This design was run with a modified .lib file in place of the original IHP SG13G2 PDK's. Gate delays, capacitances and power were changed (see the excerpt below), so these are not the results of the original IHP SG13G2. The PDK's .lef, .gds and wire RC files are unchanged.

==> src/rtl/cpu_pkg.sv <==
// Shared opcode values, op-class encoding and execute-sequencer state encoding for the 32-bit CPU.
package cpu_pkg;

  localparam int unsigned OPC_W = 6;

  localparam logic [OPC_W-1:0] OP_ADD   = 6'd1;
  localparam logic [OPC_W-1:0] OP_SUB   = 6'd2;
  localparam logic [OPC_W-1:0] OP_STORE = 6'd3;
  localparam logic [OPC_W-1:0] OP_LOAD  = 6'd4;
  localparam logic [OPC_W-1:0] OP_MOVE  = 6'd5;
  localparam logic [OPC_W-1:0] OP_SGE   = 6'd6;
  localparam logic [OPC_W-1:0] OP_SLE   = 6'd7;
  localparam logic [OPC_W-1:0] OP_SGT   = 6'd8;
  localparam logic [OPC_W-1:0] OP_SLT   = 6'd9;
  localparam logic [OPC_W-1:0] OP_SEQ   = 6'd10;
  localparam logic [OPC_W-1:0] OP_SNE   = 6'd11;
  localparam logic [OPC_W-1:0] OP_AND   = 6'd12;
  localparam logic [OPC_W-1:0] OP_OR    = 6'd13;
  localparam logic [OPC_W-1:0] OP_XOR   = 6'd14;
  localparam logic [OPC_W-1:0] OP_NOT   = 6'd15;
  localparam logic [OPC_W-1:0] OP_MOVEI = 6'd16;
  localparam logic [OPC_W-1:0] OP_SLI   = 6'd17;
  localparam logic [OPC_W-1:0] OP_SRI   = 6'd18;
  localparam logic [OPC_W-1:0] OP_ADDI  = 6'd19;
  localparam logic [OPC_W-1:0] OP_SUBI  = 6'd20;
  localparam logic [OPC_W-1:0] OP_ADDF  = 6'd23;
  localparam logic [OPC_W-1:0] OP_MULF  = 6'd24;

  typedef enum logic [2:0] {
    ClsReg,
    ClsUnary,
    ClsImm,
    ClsLoad,
    ClsStore,
    ClsFp,
    ClsIllegal
  } op_class_e;

  typedef enum logic [2:0] {
    StIdle,
    StExec,
    StMemWait,
    StFpWait,
    StWb,
    StErr
  } state_e;

endpackage

==> src/rtl/op_class_decode.sv <==
// Combinational opcode classifier: op class plus operand-B select. Shared with the decode stage.
module op_class_decode
  import cpu_pkg::*;
(
  input  logic [OPC_W-1:0] opcode,
  output op_class_e        op_class,
  output logic             opb_sel
);

  always_comb begin
    op_class = ClsIllegal;
    opb_sel  = 1'b0;
    case (opcode)
      OP_ADD, OP_SUB, OP_SGE, OP_SLE, OP_SGT, OP_SLT, OP_SEQ, OP_SNE,
      OP_AND, OP_OR, OP_XOR:                     op_class = ClsReg;
      OP_MOVE, OP_NOT:                           op_class = ClsUnary;
      OP_MOVEI, OP_SLI, OP_SRI, OP_ADDI, OP_SUBI: begin
        op_class = ClsImm;
        opb_sel  = 1'b1;
      end
      OP_LOAD: begin
        op_class = ClsLoad;
        opb_sel  = 1'b1;
      end
      OP_STORE: begin
        op_class = ClsStore;
        opb_sel  = 1'b1;
      end
      OP_ADDF, OP_MULF:                          op_class = ClsFp;
      default:                                   op_class = ClsIllegal;
    endcase
  end

endmodule

==> src/rtl/exec_seq_ctrl.sv <==
// Execute-stage sequencer: accepts one decoded instruction and steps it through ALU, memory,
// FP and write-back. Define MEM_TIMEOUT_EN to abort memory waits after MEM_TO_CYCLES cycles.
module exec_seq_ctrl
  import cpu_pkg::*;
#(
  parameter int unsigned MEM_TO_CYCLES = 16,
  parameter int unsigned TO_CNT_W      = 5
) (
  input  logic             clk,
  input  logic             reset,
  input  logic             instr_valid,
  output logic             instr_ready,
  input  logic [OPC_W-1:0] opcode,
  output logic             opb_sel,
  output logic             alu_en,
  output logic [OPC_W-1:0] alu_op,
  output logic             mem_re,
  output logic             mem_we,
  input  logic             mem_ack,
  output logic             fp_start,
  input  logic             fp_done,
  output logic             reg_we,
  output logic             illegal_op,
  output logic             mem_err,
  output logic             busy
);

  if ((2 ** TO_CNT_W) <= MEM_TO_CYCLES) begin : g_bad_to_cnt_w
    $error("TO_CNT_W too narrow for MEM_TO_CYCLES");
  end

  state_e          state_q, state_d;
  op_class_e       cls_q, dec_cls;
  logic [OPC_W-1:0] alu_op_q;
  logic            opb_sel_q, dec_opb;
  logic            accept;

  op_class_decode u_decode (
    .opcode   (opcode),
    .op_class (dec_cls),
    .opb_sel  (dec_opb)
  );

  assign accept = instr_valid && (state_q == StIdle);

  always_ff @(posedge clk) begin
    if (reset) begin
      state_q   <= StIdle;
      cls_q     <= ClsIllegal;
      alu_op_q  <= '0;
      opb_sel_q <= 1'b0;
    end else begin
      state_q <= state_d;
      if (accept) begin
        cls_q     <= dec_cls;
        alu_op_q  <= opcode;
        opb_sel_q <= dec_opb;
      end
    end
  end

`ifdef MEM_TIMEOUT_EN
  logic [TO_CNT_W-1:0] to_cnt_q;
  logic                timeout;

  // Held at zero outside MEM_WAIT, so every entry starts a fresh count.
  always_ff @(posedge clk) begin
    if (reset || (state_q != StMemWait)) begin
      to_cnt_q <= '0;
    end else if (!mem_ack) begin
      to_cnt_q <= to_cnt_q + 1'b1;
    end
  end

  assign timeout = (state_q == StMemWait) && !mem_ack &&
                   (to_cnt_q == TO_CNT_W'(MEM_TO_CYCLES - 1));
`endif

  always_comb begin
    state_d     = state_q;
    instr_ready = 1'b0;
    alu_en      = 1'b0;
    mem_re      = 1'b0;
    mem_we      = 1'b0;
    fp_start    = 1'b0;
    reg_we      = 1'b0;
    illegal_op  = 1'b0;
    mem_err     = 1'b0;
    case (state_q)
      StIdle: begin
        instr_ready = 1'b1;
        if (instr_valid) state_d = (dec_cls == ClsIllegal) ? StErr : StExec;
      end
      StExec: begin
        alu_en = 1'b1;
        case (cls_q)
          ClsLoad, ClsStore: state_d = StMemWait;
          ClsFp: begin
            fp_start = 1'b1;
            state_d  = StFpWait;
          end
          default:           state_d = StWb;
        endcase
      end
      StMemWait: begin
        mem_re = (cls_q == ClsLoad);
        mem_we = (cls_q == ClsStore);
        if (mem_ack) begin
          state_d = (cls_q == ClsLoad) ? StWb : StIdle;
        end
`ifdef MEM_TIMEOUT_EN
        else if (timeout) begin
          mem_err = 1'b1;
          state_d = StIdle;
        end
`endif
      end
      StFpWait: if (fp_done) state_d = StWb;
      StWb: begin
        reg_we  = 1'b1;
        state_d = StIdle;
      end
      StErr: begin
        illegal_op = 1'b1;
        state_d    = StIdle;
      end
      default:   state_d = StIdle;
    endcase
  end

  assign alu_op  = alu_op_q;
  assign opb_sel = opb_sel_q;
  assign busy    = (state_q != StIdle);

endmodule

==> config.mk <==
export PLATFORM = ihp-sg13g2
export DESIGN_NAME = exec_seq_ctrl
export DESIGN_NICKNAME = d
export VERILOG_FILES = /design/src/rtl/cpu_pkg.sv /design/src/rtl/op_class_decode.sv /design/src/rtl/exec_seq_ctrl.sv
export SDC_FILE = /design/constraint.sdc
export NUM_CORES = 1
export LEC_CHECK = 0
export BUFFER_PORTS_ARGS = -buffer_cell sg13g2_buf_1
export CAP_MARGIN = 30
export CORE_AREA = 20 20 83 86
export DETAILED_ROUTE_END_ITERATION = 8
export DIE_AREA = 0 0 103 106
export LIB_FILES = /design/modified/sg13g2_stdcell_typ_1p20V_25C.lib
export PLACE_DENSITY = 0.67
export REMOVE_ABC_BUFFERS = 1
export SYNTH_ARGS = -nofsm -noshare
export SYNTH_HDL_FRONTEND = slang
export SYNTH_SLANG_ARGS = --single-unit
==> constraint.sdc <==
create_clock -name clk -period 0.8 [get_ports clk]
set_input_delay 0.08 -clock clk [delete_from_list [all_inputs] [get_ports clk]]
set_output_delay 0.08 -clock clk [all_outputs]
set_load 0.05 [all_outputs]
==> ihp-sg13g2_excerpts/config.mk <==
# Some lines of ihp-sg13g2/config.mk
# A value set with ?= is a default, which the design's own settings replace.
export DONT_USE_CELLS += \
sg13g2_lgcp_1 \
sg13g2_sighold \
sg13g2_slgcp_1 \
sg13g2_dfrbp_2
export MIN_ROUTING_LAYER    ?= Metal2
export MAX_ROUTING_LAYER    ?= Metal5
==> ihp-sg13g2_excerpts/tech.lef <==
# Some lines of ihp-sg13g2/lef/sg13g2_tech.lef
LAYER Metal2
  TYPE ROUTING ;
  DIRECTION VERTICAL ;
  PITCH 0.48 ;
  WIDTH 0.20 ;
END Metal2
LAYER Metal3
  TYPE ROUTING ;
  DIRECTION HORIZONTAL ;
  PITCH 0.42 ;
  WIDTH 0.20 ;
END Metal3
LAYER Metal4
  TYPE ROUTING ;
  DIRECTION VERTICAL ;
  PITCH 0.48 ;
  WIDTH 0.20 ;
END Metal4
LAYER Metal5
  TYPE ROUTING ;
  DIRECTION HORIZONTAL ;
  PITCH 0.42 ;
  WIDTH 0.20 ;
END Metal5
# Some lines of ihp-sg13g2/lef/sg13g2_stdcell.lef
SITE CoreSite
  CLASS CORE ;
  SIZE 0.48 BY 3.78 ;
END CoreSite
==> ihp-sg13g2_excerpts/setRC.tcl <==
# Some lines of ihp-sg13g2/setRC.tcl
# Resistance in kohm and capacitance in pF, per um of wire. Final timing uses extracted values instead.
set_layer_rc -layer Metal2 -resistance 2.53519E-03 -capacitance 1.69121E-04
set_layer_rc -layer Metal3 -resistance 1.54329E-03 -capacitance 1.82832E-04
set_layer_rc -layer Metal4 -resistance 6.31424E-04 -capacitance 1.66454E-04
set_layer_rc -layer Metal5 -resistance 6.84051E-04 -capacitance 8.57431E-05
set_wire_rc -signal -resistance 2.07259E-03 -capacitance 1.73072E-04
set_wire_rc -clock -resistance 2.48603E-03 -capacitance 1.44812E-04
==> ihp-sg13g2_excerpts/modified/cells.lib <==
/* modified .lib: these are not the original PDK's values */
/* Excerpt of the modified library that the flow read. It holds, for a selection of cell families,
   the type with the most instances after synthesis of the first run. It also covers part of the
   worst setup path after layout of the first run. Some of that path's arcs have their delay table,
   with only the index points near the path's slews and loads. The other tables are samples, cut to
   their first index points. Everything else is left out. */
/* /design/modified/sg13g2_stdcell_typ_1p20V_25C.lib (modified) */
library (sg13g2_stdcell_typ_1p20V_25C) {
  delay_model : table_lookup;
  capacitive_load_unit (1,pf);
  leakage_power_unit : "1pW";
  time_unit : "1ns";
  voltage_unit : "1V";
  nom_voltage : 1.2;
  power_lut_template (POWER_7x7ds1) {
    variable_1 : input_transition_time;
    variable_2 : total_output_net_capacitance;
  }
  lu_table_template (TIMING_DELAY_7x7ds1) {
    variable_1 : input_net_transition;
    variable_2 : total_output_net_capacitance;
  }
  power_lut_template (passive_POWER_7x1ds1) {
    variable_1 : input_transition_time;
  }
  cell (sg13g2_a21oi_1) {
    area : 9.072;
    cell_leakage_power : 146.531;
    pin (Y) {
      direction : "output";
      function : "!((A1*A2)+B1)";
      timing () {
        related_pin : "A1";
        timing_sense : negative_unate;
        timing_type : combinational;
        cell_rise (TIMING_DELAY_7x7ds1) {
          index_1 ("0.0186, 0.0966, 0.174");
          index_2 ("0.001, 0.0234");
          values ( \
            "0.0426883, 0.16262", \
            "0.0661095, 0.192157", \
            "0.0789303, 0.216991" \
          );
        }
      }
      internal_power () {
        related_pin : "B1";
        rise_power (POWER_7x7ds1) {
          index_1 ("0.0186, 0.0966, 0.174");
          index_2 ("0.001, 0.0234");
          values ( \
            "0.0020284, 0.00243311", \
            "0.00197463, 0.00220801", \
            "0.00211392, 0.00213877" \
          );
        }
      }
    }
    pin (A1) {
      direction : "input";
      capacitance : 0.00298378;
      rise_capacitance : 0.00295606;
      fall_capacitance : 0.0030115;
    }
    pin (A2) {
      direction : "input";
      capacitance : 0.003019;
      rise_capacitance : 0.00306486;
      fall_capacitance : 0.00297313;
    }
    pin (B1) {
      direction : "input";
      capacitance : 0.00284951;
      rise_capacitance : 0.00291931;
      fall_capacitance : 0.00277971;
    }
  }
  cell (sg13g2_and2_1) {
    area : 9.072;
    cell_leakage_power : 313.751;
    pin (X) {
      direction : "output";
      function : "(A*B)";
      timing () {
        related_pin : "A";
        timing_sense : positive_unate;
        timing_type : combinational;
        cell_rise (TIMING_DELAY_7x7ds1) {
          index_1 ("0.0186, 0.0966, 0.174");
          index_2 ("0.001, 0.0234");
          values ( \
            "0.0411044, 0.0837508", \
            "0.0610621, 0.104312", \
            "0.0741588, 0.117921" \
          );
        }
      }
    }
    pin (A) {
      direction : "input";
      capacitance : 0.00279682;
      rise_capacitance : 0.00279881;
      fall_capacitance : 0.00279481;
    }
    pin (B) {
      direction : "input";
      capacitance : 0.00278973;
      rise_capacitance : 0.00284845;
      fall_capacitance : 0.00273101;
    }
  }
  cell (sg13g2_buf_1) {
    area : 7.2576;
    cell_leakage_power : 248.213;
    pin (X) {
      direction : "output";
      function : "A";
    }
    pin (A) {
      direction : "input";
      capacitance : 0.00258026;
      rise_capacitance : 0.00261371;
      fall_capacitance : 0.00254682;
    }
  }
  cell (sg13g2_buf_8) {
    area : 23.5872;
    pin (X) {
      direction : "output";
      function : "A";
      timing () {
        related_pin : "A";
        timing_sense : positive_unate;
        timing_type : combinational;
        cell_rise (TIMING_DELAY_7x7ds1) {
          index_1 ("0.0966, 0.174");
          index_2 ("0.001, 0.1872");
          values ( \
            "0.0758796, 0.135833", \
            "0.0958036, 0.157347" \
          );
        }
      }
    }
    pin (A) {
      direction : "input";
      capacitance : 0.00976499;
      rise_capacitance : 0.00992809;
      fall_capacitance : 0.0096019;
    }
  }
  cell (sg13g2_dfrbpq_1) {
    area : 48.9888;
    cell_leakage_power : 622.83;
    pin (Q) {
      direction : "output";
      function : "IQ";
    }
    pin (CLK) {
      direction : "input";
      capacitance : 0.00279738;
      rise_capacitance : 0.00299904;
      fall_capacitance : 0.0025621;
      internal_power () {
        rise_power (passive_POWER_7x1ds1) {
          index_1 ("0.0186, 0.0966");
          values ( \
            "0.0122619, 0.0118332" \
          );
        }
      }
    }
    pin (D) {
      direction : "input";
      capacitance : 0.00143382;
      rise_capacitance : 0.00142363;
      fall_capacitance : 0.00144402;
    }
    pin (RESET_B) {
      direction : "input";
      capacitance : 0.00513753;
      rise_capacitance : 0.00514756;
      fall_capacitance : 0.00512916;
    }
    ff (IQ,IQN) {
      clear : "RESET_B'";
      clocked_on : "CLK";
      next_state : "D";
    }
  }
  cell (sg13g2_dfrbpq_2) {
    area : 50.8032;
    pin (Q) {
      direction : "output";
      function : "IQ";
      timing () {
        related_pin : "CLK";
        timing_sense : non_unate;
        timing_type : rising_edge;
        cell_fall (TIMING_DELAY_7x7ds1) {
          index_1 ("0.0186, 0.0966");
          index_2 ("0.001, 0.0468, 0.078");
          values ( \
            "0.138441, 0.19021, 0.219309", \
            "0.16963, 0.221339, 0.25047" \
          );
        }
      }
    }
    pin (CLK) {
      direction : "input";
      capacitance : 0.00280685;
      rise_capacitance : 0.00300886;
      fall_capacitance : 0.00257117;
    }
    pin (D) {
      direction : "input";
      capacitance : 0.00143751;
      rise_capacitance : 0.00142746;
      fall_capacitance : 0.00144757;
    }
    pin (RESET_B) {
      direction : "input";
      capacitance : 0.00518203;
      rise_capacitance : 0.00519249;
      fall_capacitance : 0.00517331;
    }
    ff (IQ,IQN) {
      clear : "RESET_B'";
      clocked_on : "CLK";
      next_state : "D";
    }
  }
  cell (sg13g2_inv_1) {
    area : 5.4432;
    cell_leakage_power : 124.116;
    pin (Y) {
      direction : "output";
      function : "!(A)";
      timing () {
        related_pin : "A";
        timing_sense : negative_unate;
        timing_type : combinational;
        cell_rise (TIMING_DELAY_7x7ds1) {
          index_1 ("0.0186, 0.0966");
          index_2 ("0.001, 0.0234");
          values ( \
            "0.0183026, 0.0755582", \
            "0.0354517, 0.113367" \
          );
        }
      }
    }
    pin (A) {
      direction : "input";
      capacitance : 0.00318287;
      rise_capacitance : 0.00324031;
      fall_capacitance : 0.00312544;
    }
  }
  cell (sg13g2_mux2_2) {
    area : 19.9584;
    cell_leakage_power : 729.929;
    pin (X) {
      direction : "output";
      function : "(!S*A0)+(S*A1)";
      timing () {
        related_pin : "A0";
        timing_sense : positive_unate;
        timing_type : combinational;
        cell_rise (TIMING_DELAY_7x7ds1) {
          index_1 ("0.0186, 0.0966");
          index_2 ("0.001, 0.0468, 0.078");
          values ( \
            "0.0576073, 0.107368, 0.135663", \
            "0.081721, 0.131768, 0.160017" \
          );
        }
      }
    }
    pin (A0) {
      direction : "input";
      capacitance : 0.00277208;
      rise_capacitance : 0.00281155;
      fall_capacitance : 0.0027326;
    }
    pin (A1) {
      direction : "input";
      capacitance : 0.00287527;
      rise_capacitance : 0.00291488;
      fall_capacitance : 0.00283566;
    }
    pin (S) {
      direction : "input";
      capacitance : 0.00504218;
      rise_capacitance : 0.0050886;
      fall_capacitance : 0.00499575;
    }
  }
  cell (sg13g2_nand2_1) {
    area : 7.2576;
    cell_leakage_power : 155.992;
    pin (Y) {
      direction : "output";
      function : "!(A*B)";
      internal_power () {
        related_pin : "B";
        rise_power (POWER_7x7ds1) {
          index_1 ("0.0186, 0.0966, 0.174");
          index_2 ("0.001, 0.0234, 0.039");
          values ( \
            "0.00255114, 0.0027441, 0.00271182", \
            "0.00235163, 0.00256606, 0.00257286", \
            "0.00250378, 0.00248541, 0.00253394" \
          );
        }
      }
    }
    pin (A) {
      direction : "input";
      capacitance : 0.00337654;
      rise_capacitance : 0.00342534;
      fall_capacitance : 0.00332774;
    }
    pin (B) {
      direction : "input";
      capacitance : 0.0034844;
      rise_capacitance : 0.00362236;
      fall_capacitance : 0.00334643;
    }
  }
  cell (sg13g2_nand2_2) {
    area : 10.8864;
    pin (Y) {
      direction : "output";
      function : "!(A*B)";
      timing () {
        related_pin : "A";
        timing_sense : negative_unate;
        timing_type : combinational;
        cell_fall (TIMING_DELAY_7x7ds1) {
          index_1 ("0.0186, 0.0966");
          index_2 ("0.001, 0.0468, 0.078");
          values ( \
            "0.0272038, 0.125917, 0.191085", \
            "0.0476909, 0.166487, 0.232447" \
          );
        }
      }
    }
    pin (A) {
      direction : "input";
      capacitance : 0.0065422;
      rise_capacitance : 0.00665054;
      fall_capacitance : 0.00643387;
    }
    pin (B) {
      direction : "input";
      capacitance : 0.00668436;
      rise_capacitance : 0.0069642;
      fall_capacitance : 0.00640452;
    }
  }
  cell (sg13g2_nor2_2) {
    area : 10.8864;
    pin (Y) {
      direction : "output";
      function : "!(A+B)";
      timing () {
        related_pin : "B";
        timing_sense : negative_unate;
        timing_type : combinational;
        cell_rise (TIMING_DELAY_7x7ds1) {
          index_1 ("0.0186, 0.0966");
          index_2 ("0.001, 0.0234");
          values ( \
            "0.0304397, 0.0973309", \
            "0.0505532, 0.130577" \
          );
        }
      }
    }
    pin (A) {
      direction : "input";
      capacitance : 0.00475872;
      rise_capacitance : 0.00472123;
      fall_capacitance : 0.00479621;
    }
    pin (B) {
      direction : "input";
      capacitance : 0.00459554;
      rise_capacitance : 0.00471592;
      fall_capacitance : 0.00447516;
    }
  }
  cell (sg13g2_nor3_1) {
    area : 9.072;
    cell_leakage_power : 116.003;
    pin (Y) {
      direction : "output";
      function : "!(A+B+C)";
    }
    pin (A) {
      direction : "input";
      capacitance : 0.002469;
      rise_capacitance : 0.00243551;
      fall_capacitance : 0.00250249;
    }
    pin (B) {
      direction : "input";
      capacitance : 0.00247825;
      rise_capacitance : 0.00247037;
      fall_capacitance : 0.00248614;
    }
    pin (C) {
      direction : "input";
      capacitance : 0.00237698;
      rise_capacitance : 0.00244047;
      fall_capacitance : 0.0023135;
    }
  }
  cell (sg13g2_nor4_2) {
    area : 21.7728;
    pin (Y) {
      direction : "output";
      function : "!(A+B+C+D)";
      timing () {
        related_pin : "C";
        timing_sense : negative_unate;
        timing_type : combinational;
        cell_rise (TIMING_DELAY_7x7ds1) {
          index_1 ("0.0186, 0.0966, 0.174");
          index_2 ("0.001, 0.0468");
          values ( \
            "0.0896598, 0.359176", \
            "0.112862, 0.384776", \
            "0.128458, 0.408579" \
          );
        }
      }
    }
    pin (A) {
      direction : "input";
      capacitance : 0.00472228;
      rise_capacitance : 0.00466773;
      fall_capacitance : 0.00477683;
    }
    pin (B) {
      direction : "input";
      capacitance : 0.00468807;
      rise_capacitance : 0.00467384;
      fall_capacitance : 0.00470229;
    }
    pin (C) {
      direction : "input";
      capacitance : 0.00465109;
      rise_capacitance : 0.00467412;
      fall_capacitance : 0.00462806;
    }
    pin (D) {
      direction : "input";
      capacitance : 0.00453786;
      rise_capacitance : 0.00468932;
      fall_capacitance : 0.00438639;
    }
  }
  cell (sg13g2_o21ai_1) {
    area : 9.072;
    cell_leakage_power : 162.099;
    pin (Y) {
      direction : "output";
      function : "!((A1+A2)*B1)";
      timing () {
        related_pin : "A1";
        timing_sense : negative_unate;
        timing_type : combinational;
        cell_rise (TIMING_DELAY_7x7ds1) {
          index_1 ("0.0186, 0.0966");
          index_2 ("0.001, 0.0234");
          values ( \
            "0.05481, 0.183374", \
            "0.0781856, 0.209946" \
          );
        }
      }
    }
    pin (A1) {
      direction : "input";
      capacitance : 0.00384357;
      rise_capacitance : 0.00394917;
      fall_capacitance : 0.00373797;
    }
    pin (A2) {
      direction : "input";
      capacitance : 0.00380828;
      rise_capacitance : 0.0040214;
      fall_capacitance : 0.00359517;
    }
    pin (B1) {
      direction : "input";
      capacitance : 0.00365898;
      rise_capacitance : 0.00376157;
      fall_capacitance : 0.00355639;
    }
  }
  cell (sg13g2_or2_1) {
    area : 9.072;
    cell_leakage_power : 184.981;
    pin (X) {
      direction : "output";
      function : "(A+B)";
      timing () {
        related_pin : "A";
        timing_sense : positive_unate;
        timing_type : combinational;
        cell_rise (TIMING_DELAY_7x7ds1) {
          index_1 ("0.0186, 0.0966");
          index_2 ("0.001, 0.0234, 0.039");
          values ( \
            "0.0377657, 0.0819685, 0.111069", \
            "0.0626654, 0.107219, 0.136354" \
          );
        }
      }
    }
    pin (A) {
      direction : "input";
      capacitance : 0.00278969;
      rise_capacitance : 0.00277901;
      fall_capacitance : 0.00280035;
    }
    pin (B) {
      direction : "input";
      capacitance : 0.00259575;
      rise_capacitance : 0.00265432;
      fall_capacitance : 0.00253716;
    }
  }
  cell (sg13g2_tiehi) {
    area : 7.2576;
    cell_leakage_power : 127.165;
    pin (L_HI) {
      direction : "output";
      function : "1";
    }
  }
  cell (sg13g2_xnor2_1) {
    area : 14.5152;
    cell_leakage_power : 284.36;
    pin (Y) {
      direction : "output";
      function : "!(A^B)";
      timing () {
        related_pin : "A";
        timing_sense : non_unate;
        timing_type : combinational;
        cell_rise (TIMING_DELAY_7x7ds1) {
          index_1 ("0.0186, 0.0966, 0.174");
          index_2 ("0.001, 0.0234");
          values ( \
            "0.027742, 0.0950716", \
            "0.0417883, 0.111477", \
            "0.0505141, 0.125647" \
          );
        }
      }
    }
    pin (A) {
      direction : "input";
      capacitance : 0.00522826;
      rise_capacitance : 0.00525913;
      fall_capacitance : 0.0051974;
    }
    pin (B) {
      direction : "input";
      capacitance : 0.00473213;
      rise_capacitance : 0.00475194;
      fall_capacitance : 0.00471232;
    }
  }
}
Results with the modified .lib:
# The excerpt's cells in the synthesized netlist of the first run
[synth_cells_by_type] cell="nand2_1" n=19 area_um2=137.9
[synth_cells_by_type] cell="dfrbpq_1" n=13 area_um2=636.9
[synth_cells_by_type] cell="a21oi_1" n=12 area_um2=108.9
[synth_cells_by_type] cell="nor3_1" n=11 area_um2=99.8
[synth_cells_by_type] cell="o21ai_1" n=6 area_um2=54.4
[synth_cells_by_type] cell="inv_1" n=5 area_um2=27.2
[synth_cells_by_type] cell="or2_1" n=3 area_um2=27.2
[synth_cells_by_type] cell="buf_1" n=3 area_um2=21.8
[synth_cells_by_type] cell="and2_1" n=2 area_um2=18.1
[synth_cells_by_type] cell="buf_8" n=1 area_um2=23.6
[synth_cells_by_type] cell="nor4_2" n=1 area_um2=21.8
[synth_cells_by_type] cell="mux2_2" n=1 area_um2=20.0
[synth_cells_by_type] cell="xnor2_1" n=1 area_um2=14.5
[synth_cells_by_type] cell="nand2_2" n=1 area_um2=10.9
[synth_cells_by_type] cell="tiehi" n=1 area_um2=7.3
[synth_cells_by_type] cell="other types (17)" n=34 area_um2=359.2
[synth_cells_by_type] cell="total" n=114 area_um2=1589.3

# Worst setup path after layout of the first run, arc by arc
# With extracted wires. A load is pins plus wire; the timer also models wire resistance, so a delay can differ from the table's value at that load.
[layout_launch] path_type="register to output" launch_clock_arrival_ns=0.1417
[layout_arcs] cell="dfrbpq_2" pins="CLK -> Q" edges="rise -> fall" wire_delay_in_ns=0.0000 input_transition_ns=0.0661 output_load_pF=0.0256 cell_delay_ns=0.1848
[layout_arcs] cell="nor2_2" pins="B -> Y" edges="fall -> rise" wire_delay_in_ns=0.0007 input_transition_ns=0.0430 output_load_pF=0.0132 cell_delay_ns=0.0753
[layout_arcs] cell="nand2_2" pins="A -> Y" edges="rise -> fall" wire_delay_in_ns=0.0002 input_transition_ns=0.0713 output_load_pF=0.0116 cell_delay_ns=0.0671
[layout_arcs] cell="nor4_2" pins="C -> Y" edges="fall -> rise" wire_delay_in_ns=0.0001 input_transition_ns=0.0522 output_load_pF=0.0110 cell_delay_ns=0.1589
[layout_arcs] cell="buf_8" pins="A -> X" edges="rise -> rise" wire_delay_in_ns=0.0001 input_transition_ns=0.1479 output_load_pF=0.0542 cell_delay_ns=0.1062
[layout_capture] arrival_ns=0.7358 required_ns=0.7200 setup_slack_ns=-0.0158

Results with the modified .lib:
==> results of run 1 <==
layout by cell type, fill, tap and decap left out, drive strengths merged:
master,Yosys,final
nand3b,1,1
and2,2,2
o21ai,6,6
and4,1,1
inv,5,5
nor2,10,10
nand2b,2,2
nor4,2,2
nor2b,2,2
nor3,12,12
a22oi,2,2
a221oi,4,4
dfrbpq,13,13
a21o,1,1
buf,7,60
tielo,1,1
a21oi,13,13
xnor2,1,1
tiehi,1,13
or3,3,3
nand3,1,1
or2,3,3
nand2,20,20
mux2,1,1
metal layers:
layer | vias to the layer above | share of wire, % | GRT usage, %
Metal3 | 15 | 41 | 6.517
Metal1 | 519 | - | -
Metal4 | 0 | 1.3 | 0.04598
Metal5 | - | 0 | 0
Metal2 | 416 | 57 | 12.64
area by class of cell:
cell class	instances	area [um^2]	share of cell area, %
repair buffers	56	524.4	23.48
multi-input cells	87	896.3	40.13
inverters	5	27.22	1.219
tie cells	14	101.6	4.549
flip-flops and latches	13	647.7	29.00
clock buffers	4	36.29	1.625
final timing paths:
| kind | start | endpoint |
|---|---|---|
| worst max-delay path | state_q[2]$_SDFFE_PP0P_ | mem_we |
| worst min-delay path | opcode[0] | alu_op[0]$_SDFFE_PP0P_ |
| worst max register to register | state_q[0]$_SDFFE_PP0P_ | opb_sel$_SDFFE_PP0P_ |
| worst min register to register | alu_op[2]$_SDFFE_PP0P_ | alu_op[2]$_SDFFE_PP0P_ |
state kept, by name, summed over array words and instances, names as in the netlist:
register	count
cls_q	3
opb_sel	1
state_q	3
alu_op	6
stage by stage:
stage | utilization (%) | instance area, um^2 | worst slack [ns] | total power [W] | hold slack, ns
4_1_cts | 55.53 | 2096 | -0.03475 | 0.002935 | 0.1154
2_1_floorplan | - | 1598 | -0.5218 | 0.002009 | 0.1225
6_report | 59.18 | 2234 | -0.01577 | 0.003082 | 0.1161
3_3_place_gp | 53.27 | 2010 | -0.01805 | 0.002529 | 0.2510
5_1_grt | 59.18 | 2234 | -0.06570 | 0.003226 | 0.1255
3_5_place_dp | 53.27 | 2010 | -0.06699 | 0.002546 | 0.2551
repair_timing:
| action | 4_1_cts | 5_1_grt |
|---|---|---|
| cloned | 0 | 0 |
| resized for setup | 6 | 22 |
| hold endpoints to repair | 0 | 0 |
| pin swaps | 2 | 8 |
| setup endpoints to repair | 6 | 19 |
| setup buffers | 5 | 8 |
kinds of logic after synthesis:
kind of cell | Yosys count | share of synthesized area (%)
XOR/XNOR | 1 | 0.9133
other | 2 | 0.9133
multiplexers | 1 | 1.256
buffers and inverters | 12 | 6.621
AO/OA/AOI/OAI | 26 | 17.01
AND/OR/NAND/NOR | 59 | 33.22
flip-flops | 13 | 40.07
where the power goes:
group          switching (W)  total (W)  internal, W
combinational       0.000851    0.00153     0.000684
clock               0.000136   0.000280     0.000144
sequential         0.0000840    0.00127      0.00118
total                0.00107    0.00308      0.00201
critical path, stage by stage (launching register included):
cell	delay, ns
dfrbpq_2	0.18
nor2_2	0.08
nand2_2	0.07
nor4_2	0.16
buf_8	0.11
==> results.cfg, run 1 <==
[setup_path]
reg2reg_setup_slack_ns = 0.01
crit_type = register to primary output
cp-end-kind = primary output
cp.arrival_ns = 0.74
r2r_cells = 6
cp_max_fo = 5
worst_ep_required_time_ns = 0.72
critPathLaunchType = register

[floorplan]
num_rows = 16
die_area_um2 = 10920
dieHeight_um = 106
initial_utilization_pct = 42.12
io_pins = 27
dieWidth_um = 103
core_area_um2 = 3774
nWellTaps = 0

[power_and_ir_drop]
vdd_drop_max_v = 0.02236
p_leak_nw = 220.9
power_density_nw_per_um2 = 1380

[grt]
grt.total_usage_pct = 4.566
grt_pass1_wl_um = 5695
grt_max_degree = 9
grt_antenna_before_repair = 0
grt_pass1_vias = 968
grt-ovfl-total = 0

[clocking]
clkTransAtPathRegs_ns = 0.07
numCtsBuffers = 3
h-tree-depth = 1
root_buffer = buf_2
hold_buffers = 0
clkLatencyLatePin_ns = 0.14
clock_sink_count = 13
tritoncts = built
clk_path_buf_depth = 2

[final_layout]
nNetsFinal = 191
fin_cells = 179
area_growth_pct = 40.53
drive_gt1_share_pct = 24.02
fillers = 221
antennaDiodeCount = 0

[sta]
timing.fmax_mhz = 1226
finalSetupViolations = 2
skew_ns = 0.008415
rsz0062_at_grt = true
hold_viol_final = 0
tightest_slew_ns = 0.2516
finalWorstSetupSlack_ns = -0.01577
drv_fanout = 0
relSlewSlack_pct = 89.97
min_period_over_period_pct = 102.0
setup_tns_ns = -0.02262
final_max_slew_viol_count = 0
fin_crit_ns = 0.8158

[detailed_routing]
metal3_length_um = 1496
ant_nets = 0
drt_iter0_markers = 56
vias_per_cell = 5.307
drtPass1Iterations = 4
metal2_length_um = 2088
dr_total_vias = 950
wl_metal4_um = 49
avgRoutedWirePerCell_um = 20.30
drcViolationCount = 0
routed_wl_um = 3634

[logic_synthesis]
syn-cell-area_um2 = 1589
ys_warn_count = 1
synth.avg_cell_area_um2 = 13.94
synth_ff_type = dfrbpq_1
ys_ff_latch = 13
yosysMostFrequentCell = nand2_1
netlist_top_cells_count = 19 x nand2_1, 13 x dfrbpq_1, 12 x a21oi_1
synth_cells = 114
synth_largest_area_cell = dfrbpq_1
yosysSeqAreaShare_pct = 40.07
synth_area_leaders = dfrbpq_1 40%, nand2_1 8.7%, a21oi_1 6.8%
synth_cell_types = 32
synth_top_area_share_pct = 40.07

[placed_design]
placed_cells = 164
post-dp-hpwl_um = 2842
io_buffers = 25
gp_congestion = 0.4963

[flow_run]
maxCapViolCount = 0

[run_status]
violations = negative setup slack
outcome = complete, but fails checks

[min_path]
hold_depth = 3
hp-class = input port to register
Note: power is estimated with default switching activity, not from simulation.
==> run 2: changes to the inputs <==
CELL_PAD_IN_SITES_DETAIL_PLACEMENT = 0   (was not set)
CELL_PAD_IN_SITES_GLOBAL_PLACEMENT = 2   (was not set)
CORE_AREA = not set   (was 20 20 83 86)
CORE_MARGIN = 20   (was not set)
CORE_UTILIZATION = 29   (was not set)
DIE_AREA = not set   (was 0 0 103 106)
PLACE_DENSITY = not set   (was 0.67)
PLACE_DENSITY_LB_ADDON = 0.1   (was not set)
Results with the modified .lib:
==> run 2 against run 1 <==
Clock-buffer cell count stayed put. The flow still finishes with violations (negative setup slack). Critical path type unchanged. Utilization fell by 14 points. Non-clock buffer count shrank 1.
==> results.cfg, run 2 (synthesized netlist as in run 1, its figures left out) <==
[clocking]
tritoncts = built
clkLatencyLatePin_ns = 0.14
root_buffer = buf_4
clkTransAtPathRegs_ns = 0.04
clock_sink_count = 13
clk_path_buf_depth = 2
h-tree-depth = 1
numCtsBuffers = 3
hold_buffers = 0

[power_and_ir_drop]
seqPwrFrac_pct = 37.3
total_power_w = 0.003404
clkPwrFrac_pct = 11.3
vdd_drop_max_v = 0.005456
p_leak_nw = 382.1
power_density_nw_per_um2 = 1501
p_int_w = 0.002301
netSwitchingFraction_pct = 32.40
p_sw_w = 0.001103
combPwrFrac_pct = 51.4

[detailed_routing]
routed_wl_um = 3786
drtPass1Iterations = 4
metal2_length_um = 2246
vias_per_cell = 5.208
drt_iter0_markers = 39
dr_total_vias = 927
avgRoutedWirePerCell_um = 21.27
drcViolationCount = 0
ant_nets = 0
metal3_length_um = 1510
wl_metal4_um = 28

[sta]
tightest_slew_ns = 0.1797
relSlewSlack_pct = 92.83
min_period_over_period_pct = 101.9
rsz0062_at_grt = true
final_max_slew_viol_count = 0
skew_ns = 0.005556
drv_fanout = 0
timing.fmax_mhz = 1227
fin_crit_ns = 0.8149
hold_viol_final = 0
finalSetupViolations = 2
finalWorstSetupSlack_ns = -0.01489

[final_layout]
mostFrequentLayoutCells = 37 x buf_1, 18 x nand2_1, 13 x tiehi
antennaDiodeCount = 0
largest_reg_flops = 6
layout_commonest_cell = buf_1
nNetsFinal = 190
fillers = 325
fin_cells = 178
drive_gt1_share_pct = 24.16
area_growth_pct = 42.69

[grt]
grt_pass1_vias = 933
grt_antenna_before_repair = 0
grt-ovfl-total = 0
grt.total_usage_pct = 4.113
grt_pass1_wl_um = 5889
grt_max_degree = 9

[setup_path]
critPathLaunchType = register
cp.buffers_inverters = 3
path_cells = buf_8 > nor2_2 > nand2_2 > nor4_2 > buf_2 > buf_8
cp_max_fo = 4
crit_top_cell = buf_8
max_stage_delay_ns = 0.17
worst_ep_required_time_ns = 0.72
crit_family = buffers and inverters
cp-end-kind = primary output
critPathSlowestCell = dfrbpq_2
cp.arrival_ns = 0.73
crit_type = register to primary output

[placed_design]
placed_cells = 166
io_buffers = 25
post-place-ws_ns = -0.009973
gp_congestion = 0.4766
post-dp-hpwl_um = 2996

[floorplan]
die_area_um2 = 13000
initial_utilization_pct = 31.81
dieHeight_um = 114.0
io_pins = 27
num_rows = 18
nWellTaps = 0
core_area_um2 = 4997
dieWidth_um = 114.0

[run_status]
violations = negative setup slack
outcome = complete, but fails checks

[min_path]
hp-class = input port to register

[flow_run]
maxCapViolCount = 0
run 2: cell types whose count changed in the layout (fill, tap and decap cells not counted), sizes merged:
cell | before | now
buf | 60 | 59
run 2: worst paths after layout:
check | startpoint | to | slack, ns | cells past startpoint
max | state_q[0]$_SDFFE_PP0P_ | mem_we | -0.01 | 6
max reg2reg | state_q[0]$_SDFFE_PP0P_ | state_q[2]$_SDFFE_PP0P_ | 0.03 | 7
min reg2reg | alu_op[5]$_SDFFE_PP0P_ | alu_op[5]$_SDFFE_PP0P_ | 0.25 | 2
min | opcode[1] | alu_op[1]$_SDFFE_PP0P_ | 0.15 | 3
run 2: cell type report:
cell class                 instances  area (um^2)  area share (%)
timing repair buffer              55        553.4           24.40
clock buffer                       4        52.62           2.320
sequential                        13        647.7           28.56
tie                               14        101.6           4.480
multi-input combinational         87        885.4           39.04
inverter                           5        27.22           1.200
run 2: repair_timing:
| item | 4_1_cts | 5_1_grt |
|---|---|---|
| hold endpoints to repair | 0 | 0 |
| pin swaps | 4 | 6 |
| setup buffers | 2 | 6 |
| endpoints found under the setup margin | 6 | 16 |
| resized for setup | 17 | 13 |
run 2: worst min-delay path, cell delays in order:
cell,delay [ns]
buf_1,0.09
nand2_1,0.05
a21oi_1,0.05
run 2: per-stage QoR:
| step | TNS [ns] | util (%) | instance area [um^2] | hold WS (ns) |
|---|---|---|---|---|
| finish | -0.01734 | 45.39 | 2268 | 0.1470 |
| CTS | -0.01998 | 43.03 | 2150 | 0.1436 |
| detailed placement | -0.01569 | 40.63 | 2030 | 0.2484 |
| floorplan | -4.309 | - | 1598 | 0.1225 |
| global placement | -0.02338 | 40.63 | 2030 | 0.2462 |
| global route | -0.1781 | 45.39 | 2268 | 0.1650 |
run 2: routing by layer:
layer / global-route usage [%] / vias up / part of all wire, %
Metal1: - / 520 / -
Metal2: 11.45 / 399 / 59
Metal3: 5.735 / 8 / 40
Metal4: 0 / 0 / 0.74
Metal5: 0 / - / 0
run 2: power groups by stage:
stage	Sequential [W]	Combinational [W]	Clock, W
finish	0.00127	0.00175	0.000383
global route	0.00128	0.00186	0.000418
CTS	0.00126	0.00154	0.000396
detailed placement	0.00125	0.00143	0
global placement	0.00126	0.00142	0
floorplan	0.00136	0.000645	0
==> run 3: changes to the inputs <==
CORE_UTILIZATION = 30   (was 29)
CTS_BUF_LIST = sg13g2_buf_4   (was not set)
SKIP_LAST_GASP = 1   (was not set)
Results with the modified .lib:
==> run 3 against run 2 <==
The run still ends with negative setup slack unresolved. Clock power decreased by 8.1%. Final cell count decreased by 2.8%. Sequential share of layout area grew 0.79 points. Clock skew is 0.0015 ns higher. Critical path depth unchanged. Fmax shrank 1.5%. Worst hold slack got worse by 0.0030 ns. Non-clock buffer count is 5 lower. First-iteration DRC count is 31% lower. Combinational power down 10%. Critical path type unchanged. Critical endpoint unchanged. Largest cell class unchanged.
==> results.cfg, run 3 (synthesized netlist as in run 1, its figures left out) <==
[run_status]
outcome = complete, but fails checks
violations = negative setup slack

[floorplan]
io_pins = 27
dieHeight_um = 112.8
initial_utilization_pct = 32.23
dieWidth_um = 112.8
nWellTaps = 0
die_area_um2 = 12720
num_rows = 18
core_area_um2 = 4932

[clocking]
hold_buffers = 0
clk_path_buf_depth = 2
numCtsBuffers = 3
tritoncts = built
h-tree-depth = 1
clkTransAtPathRegs_ns = 0.04
root_buffer = buf_4
clock_sink_count = 13
clkLatencyLatePin_ns = 0.14

[sta]
timing.fmax_mhz = 1208
final_max_slew_viol_count = 0
skew_ns = 0.007053
relSlewSlack_pct = 92.71
holdWs_ns = 0.1441
rsz0062_at_grt = true
drv_fanout = 0
hold_viol_final = 0
tightest_slew_ns = 0.1828
finalWorstSetupSlack_ns = -0.02748
fin_crit_ns = 0.8275
min_period_over_period_pct = 103.4
finalSetupViolations = 1

[min_path]
hold-path-endpoint = alu_op[0]$_SDFFE_PP0P_
hold_depth = 3
hold_start = opcode[0]
hp-class = input port to register

[final_layout]
fillers = 319
area_growth_pct = 38.47
largest_reg_flops = 6
postLayoutCoreUtil_pct = 44.63
drive_gt1_share_pct = 21.39
layout_commonest_cell = buf_1
antennaDiodeCount = 0
mostFrequentLayoutCells = 34 x buf_1, 18 x nand2_1, 13 x tiehi
nNetsFinal = 185

[placed_design]
gp_congestion = 0.4713
post-dp-hpwl_um = 2924
post-place-ws_ns = 0.0004149
io_buffers = 25

[setup_path]
r2r-end = alu_op[3]$_SDFFE_PP0P_
critPathLaunchType = register
cp.arrival_ns = 0.75
cp_max_fo = 4
reg2reg_from = state_q[1]$_SDFFE_PP0P_
r2r_cells = 6
crit_type = register to primary output
worst_ep_required_time_ns = 0.72
cp-end-kind = primary output
reg2reg_setup_slack_ns = 0.04

[detailed_routing]
drt_iter0_markers = 27
drtPass1Iterations = 4
vias_per_cell = 5.173
dr_total_vias = 895
drcViolationCount = 0
routed_wl_um = 3636
wl_metal4_um = 19
metal3_length_um = 1567
ant_nets = 0
metal2_length_um = 2049
avgRoutedWirePerCell_um = 21.02

[grt]
grt_antenna_before_repair = 0
grt-ovfl-total = 0
grt_max_degree = 9
grt_pass1_vias = 951
grt.total_usage_pct = 4.133
grt_pass1_wl_um = 5767

[power_and_ir_drop]
power_density_nw_per_um2 = 1444
p_leak_nw = 381.3
total_power_w = 0.003178
vdd_drop_max_v = 0.006230

[flow_run]
maxCapViolCount = 0
-- run 3: layer usage --
layer   track usage, %  vias to the layer above  part of all wire, %
Metal5               0                        -                    0
Metal4               0                        0                 0.52
Metal3           6.034                        4                   43
Metal2           11.18                      380                   56
Metal1               -                      511                    -
-- run 3: power by group --
part           total [W]  internal, W  switching [W]
clock network   0.000352     0.000206       0.000146
logic            0.00157     0.000723       0.000849
registers        0.00125      0.00119      0.0000667
-- run 3: worst max-delay path, cell delays in order (launching register included) --
cell      delay (ns)
dfrbpq_2        0.16
buf_2           0.08
nor2_2          0.07
nand2_2         0.06
nor4_2          0.08
buf_2           0.09
buf_8           0.07
-- run 3: per-stage QoR --
step	cell area, um^2	instances	setup TNS [ns]
after floorplan	1598	119	-4.309
after global placement	2036	165	0
after detailed placement	2036	165	0
after CTS	2139	169	-0.03654
after global routing	2201	173	-0.1974
final	2201	173	-0.02748
-- run 3: worst max path at each step --
stage / from / endpoint / slack, ns / cells after the start
after floorplan: state_q[0]$_SDFFE_PP0P_ / state_q[0]$_SDFFE_PP0P_ / -0.52 / 5
after global placement: opcode[0] / state_q[2]$_SDFFE_PP0P_ / 0.02 / 7
after detailed placement: state_q[0]$_SDFFE_PP0P_ / state_q[1]$_SDFFE_PP0P_ / 0.0004 / 6
after CTS: state_q[0]$_SDFFE_PP0P_ / mem_we / -0.04 / 6
after global routing: state_q[0]$_SDFFE_PP0P_ / mem_we / -0.08 / 6
final: state_q[0]$_SDFFE_PP0P_ / mem_we / -0.03 / 6
-- run 3: layout make-up --
type | instances | area [um^2] | share of cell area (%)
timing repair buffer | 50 | 499.0 | 22.67
multi-input combinational | 87 | 878.2 | 39.90
inverter | 5 | 27.22 | 1.237
clock inverter | 1 | 5.443 | 0.2473
clock buffer | 3 | 43.55 | 1.979
sequential | 13 | 645.9 | 29.35
tie | 14 | 101.6 | 4.617
-- run 3: what timing repair did --
action,in CTS,in global routing
resized for setup,13,8
setup buffers,1,4
setup endpoints to repair,8,15
pin swaps,3,2
